--- src/rtl/demux_rr_dispatcher_if.sv ---
// rtl/demux_rr_dispatcher_if.sv - stream bundle between the dispatcher and its source/sinks
// master: upstream source plus downstream ready; slave: the dispatcher itself.
interface demux_rr_dispatcher_if #(
  parameter int DATA_W = 8
);
  logic              in_valid;
  logic              in_ready;
  logic [DATA_W-1:0] in_data;
  logic              in_last;
  logic [7:0]        out_valid;
  logic [7:0]        out_ready;
  logic [DATA_W-1:0] out_data;
  logic              out_last;

  modport master (
    output in_valid, in_data, in_last, out_ready,
    input  in_ready, out_valid, out_data, out_last
  );

  modport slave (
    input  in_valid, in_data, in_last, out_ready,
    output in_ready, out_valid, out_data, out_last
  );
endinterface

--- src/rtl/demux_rr_dispatcher.sv ---
// rtl/demux_rr_dispatcher.sv - round-robin burst dispatcher driving a 1-to-8 demux select
// Optional per-channel enable mask: define DEMUX_MASK_EN to add the chan_en port.
module demux_rr_dispatcher #(
  parameter int DATA_W    = 8,
  parameter int MAX_BURST = 16
) (
  input  logic                   clk,
  input  logic                   rst,
  demux_rr_dispatcher_if.slave   bus,
`ifdef DEMUX_MASK_EN
  input  logic [7:0]             chan_en,
`endif
  output logic [2:0]             cur_sel,
  output logic                   busy
);
  localparam int CNT_W = (MAX_BURST > 1) ? $clog2(MAX_BURST) : 1;
  localparam logic [CNT_W-1:0] LAST_BEAT = CNT_W'(MAX_BURST - 1);

  typedef enum logic {IDLE, XFER} state_t;

  state_t           state_q, state_d;
  logic [2:0]       cur_sel_q, cur_sel_d;
  logic [2:0]       last_grant_q, last_grant_d;
  logic [CNT_W-1:0] beat_cnt_q, beat_cnt_d;
  logic             busy_q, busy_d;

  logic [7:0] en_mask;
  logic [7:0] elig;
  logic [2:0] grant;
  logic [2:0] cand;
  logic       grant_found;
  logic       xfer_last;
  logic       hs;

`ifdef DEMUX_MASK_EN
  assign en_mask = chan_en;
`else
  assign en_mask = 8'hFF;
`endif

  assign elig = bus.out_ready & en_mask;

  // Search starts one past the last finished grant; i=8 wraps back onto last_grant itself.
  always_comb begin
    grant       = last_grant_q;
    grant_found = 1'b0;
    cand        = '0;
    for (int i = 1; i <= 8; i++) begin
      cand = last_grant_q + 3'(i);
      if (!grant_found && elig[cand]) begin
        grant       = cand;
        grant_found = 1'b1;
      end
    end
  end

  assign xfer_last = bus.in_last | (beat_cnt_q == LAST_BEAT);

  always_comb begin
    bus.out_valid = '0;
    bus.in_ready  = 1'b0;
    bus.out_last  = 1'b0;
    if (state_q == XFER) begin
      bus.out_valid[cur_sel_q] = bus.in_valid;
      bus.in_ready             = bus.out_ready[cur_sel_q];
      bus.out_last             = xfer_last;
    end
  end

  assign bus.out_data = bus.in_data;
  assign hs           = bus.in_valid & bus.in_ready;

  always_comb begin
    state_d      = state_q;
    cur_sel_d    = cur_sel_q;
    last_grant_d = last_grant_q;
    beat_cnt_d   = beat_cnt_q;
    busy_d       = busy_q;
    case (state_q)
      IDLE: begin
        if (bus.in_valid && grant_found) begin
          cur_sel_d  = grant;
          beat_cnt_d = '0;
          busy_d     = 1'b1;
          state_d    = XFER;
        end
      end
      XFER: begin
        if (hs) begin
          beat_cnt_d = beat_cnt_q + CNT_W'(1);
          if (xfer_last) begin
            last_grant_d = cur_sel_q;
            busy_d       = 1'b0;
            state_d      = IDLE;
          end
        end
      end
      default: begin
        busy_d  = 1'b0;
        state_d = IDLE;
      end
    endcase
  end

  always_ff @(posedge clk) begin
    if (rst) begin
      state_q      <= IDLE;
      cur_sel_q    <= 3'd0;
      last_grant_q <= 3'd7;
      beat_cnt_q   <= '0;
      busy_q       <= 1'b0;
    end else begin
      state_q      <= state_d;
      cur_sel_q    <= cur_sel_d;
      last_grant_q <= last_grant_d;
      beat_cnt_q   <= beat_cnt_d;
      busy_q       <= busy_d;
    end
  end

  assign cur_sel = cur_sel_q;
  assign busy    = busy_q;
endmodule
--- src/flat_wrapper.sv ---
// flat-port wrapper written by rule: the top's interface ports become plain ports
module demux_rr_dispatcher_flat 
#(
  parameter int DATA_W    = 8,
  parameter int MAX_BURST = 16
)
  (clk, rst, cur_sel, busy, bus_in_valid, bus_in_data, bus_in_last, bus_out_ready, bus_in_ready, bus_out_valid, bus_out_data, bus_out_last);
  demux_rr_dispatcher_if #(.DATA_W(DATA_W)) bus_i ();
  input  logic clk;
  input  logic rst;
  output logic [2:0] cur_sel;
  output logic busy;
  input wire logic [$bits(bus_i.in_valid)-1:0] bus_in_valid;
  input wire logic [$bits(bus_i.in_data)-1:0] bus_in_data;
  input wire logic [$bits(bus_i.in_last)-1:0] bus_in_last;
  input wire logic [$bits(bus_i.out_ready)-1:0] bus_out_ready;
  output wire logic [$bits(bus_i.in_ready)-1:0] bus_in_ready;
  output wire logic [$bits(bus_i.out_valid)-1:0] bus_out_valid;
  output wire logic [$bits(bus_i.out_data)-1:0] bus_out_data;
  output wire logic [$bits(bus_i.out_last)-1:0] bus_out_last;
  assign bus_i.in_valid = bus_in_valid;
  assign bus_i.in_data = bus_in_data;
  assign bus_i.in_last = bus_in_last;
  assign bus_i.out_ready = bus_out_ready;
  assign bus_in_ready = bus_i.in_ready;
  assign bus_out_valid = bus_i.out_valid;
  assign bus_out_data = bus_i.out_data;
  assign bus_out_last = bus_i.out_last;
  demux_rr_dispatcher #(.DATA_W(DATA_W), .MAX_BURST(MAX_BURST)) u_core (.clk(clk), .rst(rst), .bus(bus_i), .cur_sel(cur_sel), .busy(busy));
endmodule
--- config.mk ---
export PLATFORM = ihp-sg13g2
export DESIGN_NAME = demux_rr_dispatcher_flat
export DESIGN_NICKNAME = d
export VERILOG_FILES = /design/src/rtl/demux_rr_dispatcher_if.sv /design/src/rtl/demux_rr_dispatcher.sv /design/src/flat_wrapper.sv
export SDC_FILE = /design/constraint.sdc
export NUM_CORES = 1
export LEC_CHECK = 0
export ABC_AREA = 0
export BUFFER_PORTS_ARGS = -buffer_cell sg13g2_buf_2
export CORE_MARGIN = 20
export CORE_UTILIZATION = 55
export CTS_CLUSTER_DIAMETER = 40
export DETAILED_ROUTE_END_ITERATION = 7
export PLACE_DENSITY = 0.85
export SLEW_MARGIN = 15
export SYNTH_ARGS = -nofsm -noshare
export SYNTH_HDL_FRONTEND = slang
export SYNTH_SLANG_ARGS = --single-unit
export TNS_END_PERCENT = 20
--- constraint.sdc ---
create_clock -name clk -period 2 [get_ports clk]
set_input_delay 0 -clock clk [delete_from_list [all_inputs] [get_ports clk]]
set_output_delay 0 -clock clk [all_outputs]
set_load 0.005 [all_outputs]
==> out/metrics.yaml, run 1 <==
floorplan:
  row_count: 18
  start_util_pct: 58.3
  core_um2: 4830
  die_area_um2: 12400
  ios: 42
  die_height_um: 112
  tapCellCount: 0
  die_w_um: 112
yosys:
  synth.largest_area_cell: "mux4_1"
  synth_ff_type: "dfrbpq_1"
  synthTopCellsByCount: "mux4_1, nand2_1, a21oi_1"
  syn_area_um2: 2820
  syn_avg_cell_area_um2: 15.6
  yosys_warnings: 1
  syn-instance-count: 181
  yosysUniqueCellTypes: 34
  synth-seq-area-share_pct: 20.9
  yosysTopAreaCellShare_pct: 21.6
  synth.most_common_cell: "mux4_1"
  synth-seq-cells: 12
  synthTopCellsByArea: "mux4_1, dfrbpq_1, mux2_1, a21oi_1, nand2_1"
pwr:
  power.density_nw_per_um2: 207
  vdd_drop_max_mv: 2.26
  seq_power_share_pct: 54.6
  p_comb_share_pct: 29.0
  p_leak_uw: 0.130
  clkPwrFrac_pct: 16.4
  p_int_uw: 478
  power.switching_uw: 148
  p_sw_share_pct: 23.6
detailed_routing:
  first_iter_violations: 97
  first_pass_iters: 6
  drc: 0
  antenna_left: 0
  metal4_length_um: 142
  num_vias: 1387
  post_drt_wl_per_cell_um: 23.6
  wl_metal3_mm: 2.39
  wl_mm: 5.10
  via_per_inst: 6.42
  routedLengthmetal2_mm: 2.57
clocking:
  clk_latency_ns: 0.17
  clk_pin_slew_ns: 0.04
  cts-buffers-inserted: 3
  cts_buffer_depth: 2
  cts_tree: "built"
  cts_resized: 0
  clkSinkCount: 12
  root_buffer: "buf_4"
  ctsHtreeMaxLevel: 1
worst_setup_path:
  required_ns: 2.05
  cp_max_fo: 8
  startpoint: "u_core.last_grant_q[0]"
  crit_type: "reg -> reg"
  reg2reg_from: "u_core.last_grant_q[0]"
  crit_path_end_kind: "register"
  arrival_ns: 1.83
  startpoint_type: "register"
timing:
  min_period_ns: 1.77
  setup_viol: 0
  finClkSkew_ns: 0.00272
  tightest_slew_ns: 0.231
  hold_ws_ns: 0.00000445
  tns_ns: 0
  max_freq_mhz: 564
  max_slew_margin_pct: 90.8
  timing.final.max_slew_violations: 0
  rsz0062_at_grt: "false"
  hold_viol_final: 0
  drv_fanout: 0
  period_share_pct: 88.6
cells_and_area:
  final-seq-area_um2: 588
  drive_gt1_share_pct: 16.7
  antenna_cells: 0
  fin_nets: 238
  fillCellCount: 257
  area_delta_synth_final_pct: 7.15
  multi_input_area_um2: 1870
placement:
  dpl.hpwl_mm: 4.19
  gp_congestion: 0.536
  io_buffers: 25
flow_run:
  cap_violations: 0
global_route:
  antenna_found_initial: 0
  grt_overflow: 0
  grt_max_degree: 9
  grt_pass1_vias: 1403
  track_usage_pct: 5.79
  grt_first_pass_wirelength_mm: 8.41
hold_path:
  worstHoldStart: "bus_in_data[0]"
  hp-class: "in -> out"
status:
  status: "finished clean"
power by group through the flow:
stage	logic (uW)	registers (uW)	clock network, uW
6_report	181	341	103
4_1_cts	180	341	106
5_1_grt	198	342	112
3_3_place_gp	176	344	0
2_1_floorplan	148	340	0
3_5_place_dp	178	345	0
cells in the final DEF (no fill, tap or decap), types with 2 or more instances in the layout:
cell type,n
nor3_1,4
nand2_1,15
dfrbpq_1,12
mux2_1,7
nor4_2,2
a21oi_1,13
mux4_1,16
nand3_1,8
xor2_1,2
nand3b_1,2
nand2b_1,12
buf_2,27
or4_1,2
or2_1,10
a21o_1,5
nor2_1,12
a221oi_1,7
and2_1,2
buf_4,3
inv_1,9
o21ai_1,6
buf_1,13
nor2b_1,5
tiehi,12
per-stage QoR:
step | utilization, % | instances | total power (uW) | instance area [um2] | setup slack, ns
floorplan | - | 192 | 488 | 2900 | 0.548
global placement | 61.2 | 212 | 520 | 2960 | 0.310
detailed placement | 61.2 | 212 | 523 | 2960 | 0.258
CTS | 62.4 | 216 | 627 | 3020 | 0.243
global route | 62.4 | 216 | 652 | 3020 | 0.121
finish | 62.4 | 216 | 625 | 3020 | 0.229
state kept, by name, indices dropped and copies added (netlist names):
register and count:
u_core.busy 1, u_core.state_q 1, u_core.last_grant_q 3, u_core.cur_sel 3, u_core.beat_cnt_q 4
final cells by class:
class / count / area share (%)
sequential: 12 / 19.5
clock buffer: 3 / 1.44
multi-input combinational: 138 / 62.0
tie: 12 / 2.89
inverter: 9 / 1.62
timing repair buffer: 42 / 12.6
layer usage:
layer | up-vias | share of wire (%) | global-route usage [%]
Metal4 | 0 | 2.8 | 0.117
Metal5 | - | 0 | 0
Metal3 | 29 | 47 | 9.45
Metal2 | 621 | 50 | 14.2
Metal1 | 737 | - | -
worst max-delay path, cell delays in order (launching register included):
cell and delay (ns):
dfrbpq_1 0.32, buf_2 0.23, mux4_1 0.34, a21o_1 0.17, nor4_2 0.20, a221oi_1 0.16
or4_1 0.19, nand3_1 0.04
path summary, 6_finish.rpt:
path	depth (start not counted)	slack, ns	to
min reg2reg	2	0.32	u_core.busy
max reg2reg	7	0.23	u_core.cur_sel[1]
min	0	0.000004	bus_out_data[0]
max	7	0.23	u_core.cur_sel[1]
cells by family (layout without fill, tap and decap cells):
group	after synthesis	count (layout)	share of synthesized area, %
mux	24	24	26.9
buf+inv	30	54	12.4
flops	12	12	20.9
xor+xnor	2	2	1.03
simple gates	80	80	26.2
compound gates	32	32	12.4
other cells	1	12	0.258
repair_timing:
action	in CTS	in global routing
hold endpoints to repair	1	0
hold buffers	1	0
setup buffers	0	0
No activity file was read; power rests on OpenSTA's default activity.
==> inputs of run 2 (changes only) <==
Settings changed: CORE_UTILIZATION 55 to 35, HOLD_SLACK_MARGIN set to 0.1, PLACE_DENSITY 0.85 to 0.6.
==> out/metrics.yaml, run 2 (synthesis gave the netlist of run 1 again) <==
clocking:
  root_buffer: "buf_4"  # unchanged
  ctsHtreeMaxLevel: 1  # unchanged
  cts_setup_buffers: 0  # unchanged
  cts-buffers-inserted: 3  # unchanged
  cts_buffer_depth: 2  # unchanged
  cts_tree: "built"  # unchanged
  clkSinkCount: 12  # unchanged
  clk_pin_slew_ns: 0.04  # about the same
  clk_latency_ns: 0.17  # about the same
floorplan:
  core_um2: 7760  # was 4830 um2
  die_w_um: 130  # was 112 um
  tapCellCount: 0  # unchanged
  start_util_pct: 36.3  # was 58.3%
  row_count: 23  # was 18
  die_area_um2: 16800  # was 12400 um2
  die_height_um: 130  # was 112 um
  ios: 42  # unchanged
cells_and_area:
  multi_input_area_um2: 1870  # unchanged
  antenna_cells: 0  # unchanged
  final-seq-area_um2: 588  # unchanged
  fillCellCount: 499  # was 257
  final_common_cell: "buf_2"  # unchanged
  regMostFlops: "u_core.beat_cnt_q"  # unchanged
  drive_gt1_share_pct: 15.5  # was 16.7%
  final_cell_mix: "buf_2, mux4_1, buf_1"  # was buf_2, mux4_1, nand2_1
  area_delta_synth_final_pct: 11.7  # was 7.15%
  largest_reg_flops: 4  # unchanged
  fin_nets: 248  # was 238
detailed_routing:
  wl_mm: 5.67  # was 5.10 mm
  antenna_left: 0  # unchanged
  first_iter_violations: 51  # was 97
  via_per_inst: 6.11  # was 6.42
  post_drt_wl_per_cell_um: 25.1  # was 23.6 um
  first_pass_iters: 4  # was 6
  drc: 0  # unchanged
  num_vias: 1381  # was 1387
global_route:
  grt_max_degree: 9  # unchanged
  top_usage_layer: "Metal2"  # unchanged
  grt_first_pass_wirelength_mm: 9.00  # was 8.41 mm
  use_metal3_pct: 7.74  # was 9.45%
  grt_pass1_vias: 1477  # was 1403
  antenna_found_initial: 0  # unchanged
  use_metal4_pct: 0  # was 0.117%
  grt_overflow: 0  # unchanged
  track_usage_pct: 4.53  # was 5.79%
  gr-usage-metal2_pct: 10.7  # was 14.2%
worst_setup_path:
  path_depth: 8  # was 7
  worstRegToRegCells: 8  # was 7
  worst_path_most_repeated_cell: "buf_1"
  crit_chain: "buf_1, buf_1, mux4_1, a21o_1, nor4_2, a221oi_1, or4_1, nand3_1"  # was buf_2, mux4_1, a21o_1, nor4_2, a221oi_1, or4_1, nand3_1
  crit_path_end_kind: "register"  # unchanged
  cp_top_family: "simple AND/OR/NAND/NOR gates"  # unchanged
  worst-path-buf-inv: 2  # was 1
  startpoint_type: "register"  # unchanged
  arrival_ns: 1.83  # about the same
  cpMaxStageDelayCell: "dfrbpq_1"  # was mux4_1
  slowest_delay_ns: 0.28  # was 0.34 ns
  required_ns: 2.05  # about the same
  cp_max_fo: 8  # unchanged
  crit_type: "reg -> reg"  # unchanged
timing:
  setup_viol: 0  # unchanged
  drv_fanout: 0  # unchanged
  period_share_pct: 88.6  # about the same
  rsz0062_at_grt: "false"  # unchanged
  max_freq_mhz: 564  # about the same
  min_period_ns: 1.77  # about the same
  tightest_slew_ns: 0.242  # was 0.231 ns
  timing.final.max_slew_violations: 0  # unchanged
  max_slew_margin_pct: 90.3  # was 90.8%
  finClkSkew_ns: 0.000437  # was 0.00272 ns
  tns_ns: 0  # unchanged
  hold_viol_final: 0  # unchanged
placement:
  dpl.hpwl_mm: 4.46  # was 4.19 mm
  gp_congestion: 0.527  # was 0.536
  io_buffers: 25  # unchanged
pwr:
  total_power_uw: 640  # was 625 uW
  vdd_drop_max_mv: 1.14  # was 2.26 mV
  p_leak_uw: 0.303  # was 0.130 uW
  power.density_nw_per_um2: 203  # was 207 nW/um2
hold_path:
  hp-class: "in -> reg"  # was in -> out
  worstHoldPathCells: 4  # was 0
status:
  status: "finished clean"  # unchanged
flow_run:
  cap_violations: 0  # unchanged
run 2: power breakdown:
part / internal [uW] / switching, uW
combinational: 99.7 / 94.0
sequential: 330 / 9.60
clock: 55.2 / 50.5
run 2: area by class of cell:
| class | instances | area share (%) |
|---|---|---|
| multi-input combinational | 138 | 59.5 |
| timing repair buffer | 52 | 16.1 |
| sequential | 12 | 18.7 |
| clock buffer | 3 | 1.38 |
| inverter | 9 | 1.56 |
| tie | 12 | 2.77 |
run 2: repair_timing:
action | 4_1_cts | 5_1_grt
hold endpoints to repair | 11 | 0
hold buffers | 9 | 0
resized for setup | 0 | 0
run 2: stage by stage:
stage,hold slack [ns],instance area [um2],utilization (%),std cells,setup slack (ns)
2_1_floorplan,0.0535,2900,-,192,0.548
3_3_place_gp,0.0000202,2960,38.1,214,0.283
3_5_place_dp,0.0000202,2960,38.1,214,0.242
4_1_cts,0.125,3150,40.5,226,0.222
5_1_grt,0.149,3150,40.5,226,0.108
6_report,0.128,3150,40.5,226,0.228
run 2: worst paths after layout:
kind                                from                 to  slack, ns
setup / recovery  u_core.last_grant_q[1]  u_core.cur_sel[0]       0.23
hold / removal              bus_in_valid  u_core.cur_sel[2]       0.13
setup reg to reg  u_core.last_grant_q[1]  u_core.cur_sel[0]       0.23
hold reg to reg              u_core.busy        u_core.busy       0.31
run 2: worst reg2reg max path, delay by kind of cell (launching register included):
family                 cells  stage delay, ns
AO/OA/AOI/OAI              2            0.32
AND/OR/NAND/NOR            3            0.41
buffers and inverters      2            0.40
flip-flops                 1            0.28
multiplexers               1            0.24
run 2: routing by layer:
metal   part of all wire (%)  wire length (um)  vias up
Metal1                     -                 -      752
Metal2                    52              2950      624
Metal3                    48              2700        5
Metal4                  0.30                17        0
Metal5                     0                 0        -
==> inputs of run 3 (changes only) <==
Clock period 2 ns to 2.2 ns, I/O delays scaled along.
==> out/metrics.yaml, run 3 (synthesis gave the netlist of run 1 again) <==
placement:
  io_buffers: 25  # unchanged
  place_inst: 212  # was 214
  gp_congestion: 0.523  # was 0.527
  post_dp_cell_area_um2: 2940  # was 2960 um2
  dpl.hpwl_mm: 4.46  # about the same
  dpl_worst_slack_ns: 0.431  # was 0.242 ns
timing:
  setup_viol: 0  # unchanged
  finClkSkew_ns: 0.00260  # was 0.000437 ns
  period_share_pct: 81.2  # was 88.6%
  tns_ns: 0  # unchanged
  tightest_slew_ns: 0.256  # was 0.242 ns
  hold_viol_final: 0  # unchanged
  max_freq_mhz: 560  # was 564 MHz
  rsz0062_at_grt: "false"  # unchanged
  min_period_ns: 1.79  # was 1.77 ns
  setup_ws_ns: 0.415  # was 0.228 ns
  drv_fanout: 0  # unchanged
  max_slew_margin_pct: 89.8  # was 90.3%
  timing.final.max_slew_violations: 0  # unchanged
detailed_routing:
  via_per_inst: 6.26  # was 6.11
  first_pass_iters: 4  # unchanged
  num_vias: 1395  # was 1381
  drc: 0  # unchanged
  post_drt_wl_per_cell_um: 25.5  # was 25.1 um
  highest_layer: "Metal4"  # unchanged
  wl_mm: 5.68  # was 5.67 mm
  routedLengthmetal2_mm: 2.95  # about the same
  wl_metal3_mm: 2.71  # was 2.70 mm
  first_iter_violations: 92  # was 51
  metal4_length_um: 26  # was 17 um
  antenna_left: 0  # unchanged
global_route:
  track_usage_pct: 4.65  # was 4.53%
  antenna_found_initial: 0  # unchanged
  grt_overflow: 0  # unchanged
  grt_first_pass_wirelength_mm: 9.22  # was 9.00 mm
  grt_max_degree: 9  # unchanged
  grt_pass1_vias: 1509  # was 1477
floorplan:
  ios: 42  # unchanged
  die_height_um: 130  # unchanged
  core_um2: 7760  # unchanged
  die_area_um2: 16800  # unchanged
  row_count: 23  # unchanged
  start_util_pct: 36.3  # unchanged
  tapCellCount: 0  # unchanged
  die_w_um: 130  # unchanged
worst_setup_path:
  crit_chain: "buf_2, buf_1, or3_1, nand2_1, a21o_1, nor4_2, a221oi_1, or4_1, nand3_1"  # was buf_1, buf_1, mux4_1, a21o_1, nor4_2, a221oi_1, or4_1, nand3_1
  slowest_delay_ns: 0.30  # was 0.28 ns
  crit_path_end_kind: "register"  # unchanged
  cp_top_family: "simple AND/OR/NAND/NOR gates"  # unchanged
  cpMaxStageDelayCell: "dfrbpq_1"  # unchanged
  arrival_ns: 1.84  # was 1.83 ns
  startpoint_type: "register"  # unchanged
  required_ns: 2.26  # was 2.05 ns
  cp_max_fo: 8  # unchanged
  worst-path-buf-inv: 2  # unchanged
  crit_type: "reg -> reg"  # unchanged
cells_and_area:
  largest_reg_flops: 4  # unchanged
  design_area_um2: 3120  # was 3150 um2
  antenna_cells: 0  # unchanged
  final_common_cell: "buf_2"  # unchanged
  drive_gt1_share_pct: 15.7  # was 15.5%
  fin_nets: 245  # was 248
  regMostFlops: "u_core.beat_cnt_q"  # unchanged
  layout.cells.non_filler: 223  # was 226
  final_cell_mix: "buf_2, mux4_1, nand2_1"  # was buf_2, mux4_1, buf_1
  fillCellCount: 500  # was 499
  area_delta_synth_final_pct: 10.6  # was 11.7%
clocking:
  clk_latency_ns: 0.17  # about the same
  cts-buffers-inserted: 3  # unchanged
  clk_pin_slew_ns: 0.05  # was 0.04 ns
  clkSinkCount: 12  # unchanged
  root_buffer: "buf_4"  # unchanged
  cts_tree: "built"  # unchanged
  ctsHtreeMaxLevel: 1  # unchanged
  cts_buffer_depth: 2  # unchanged
pwr:
  total_power_uw: 581  # was 640 uW
  power.density_nw_per_um2: 187  # was 203 nW/um2
  vdd_drop_max_mv: 1.59  # was 1.14 mV
  p_leak_uw: 0.304  # was 0.303 uW
status:
  status: "finished clean"  # unchanged
flow_run:
  cap_violations: 0  # unchanged
hold_path:
  hp-class: "in -> reg"  # unchanged
run 3: changes by cell type in the layout (fill, tap and decap cells not counted):
cell / before / now
buf_1: 16 / 14
dlygate4sd3_1: 9 / 8
run 3: where the power goes:
group | switching, uW | internal, uW
clock network | 47.9 | 50.3
registers | 9.64 | 300
logic | 83.7 | 89.3
run 3: layout make-up:
type	instances	area [um2]	share of cell area, %
flip-flops and latches	12	588	18.9
tie cells	12	87.1	2.80
repair buffers	49	477	15.3
multi-input cells	138	1870	60.0
inverters	9	49.0	1.57
clock buffers	3	43.5	1.40
run 3: final timing paths:
kind	start	end	slack [ns]	cells after the start
setup / recovery	u_core.last_grant_q[1]	u_core.cur_sel[1]	0.41	9
hold / removal	rst	u_core.state_q	0.12	3
setup reg to reg	u_core.last_grant_q[1]	u_core.cur_sel[1]	0.41	9
hold reg to reg	u_core.busy	u_core.busy	0.31	2
run 3: layer usage:
| metal | track usage, % | vias up |
|---|---|---|
| Metal1 | - | 747 |
| Metal2 | 11.3 | 640 |
| Metal3 | 7.78 | 8 |
| Metal4 | 0 | 0 |
| Metal5 | 0 | - |
run 3: metrics by stage:
step,hold WS (ns),util (%)
final,0.115,40.1
after global placement,0.0000202,37.9
after detailed placement,0.0000202,37.9
after floorplan,0.0535,-
after CTS,0.115,40.1
after global routing,0.135,40.1
run 3: repair_timing:
item	in CTS	in global routing
gates resized for setup	0	0
hold buffers	8	0
setup buffers	0	0
setup endpoints to repair	0	0
endpoints found under the hold margin	8	0
run 3: worst reg2reg max path, stage by stage, from the launching register on:
cell and delay (ns):
dfrbpq_1 0.30, buf_2 0.19, buf_1 0.18, or3_1 0.17
nand2_1 0.12, a21o_1 0.17, nor4_2 0.20, a221oi_1 0.14
or4_1 0.18, nand3_1 0.04
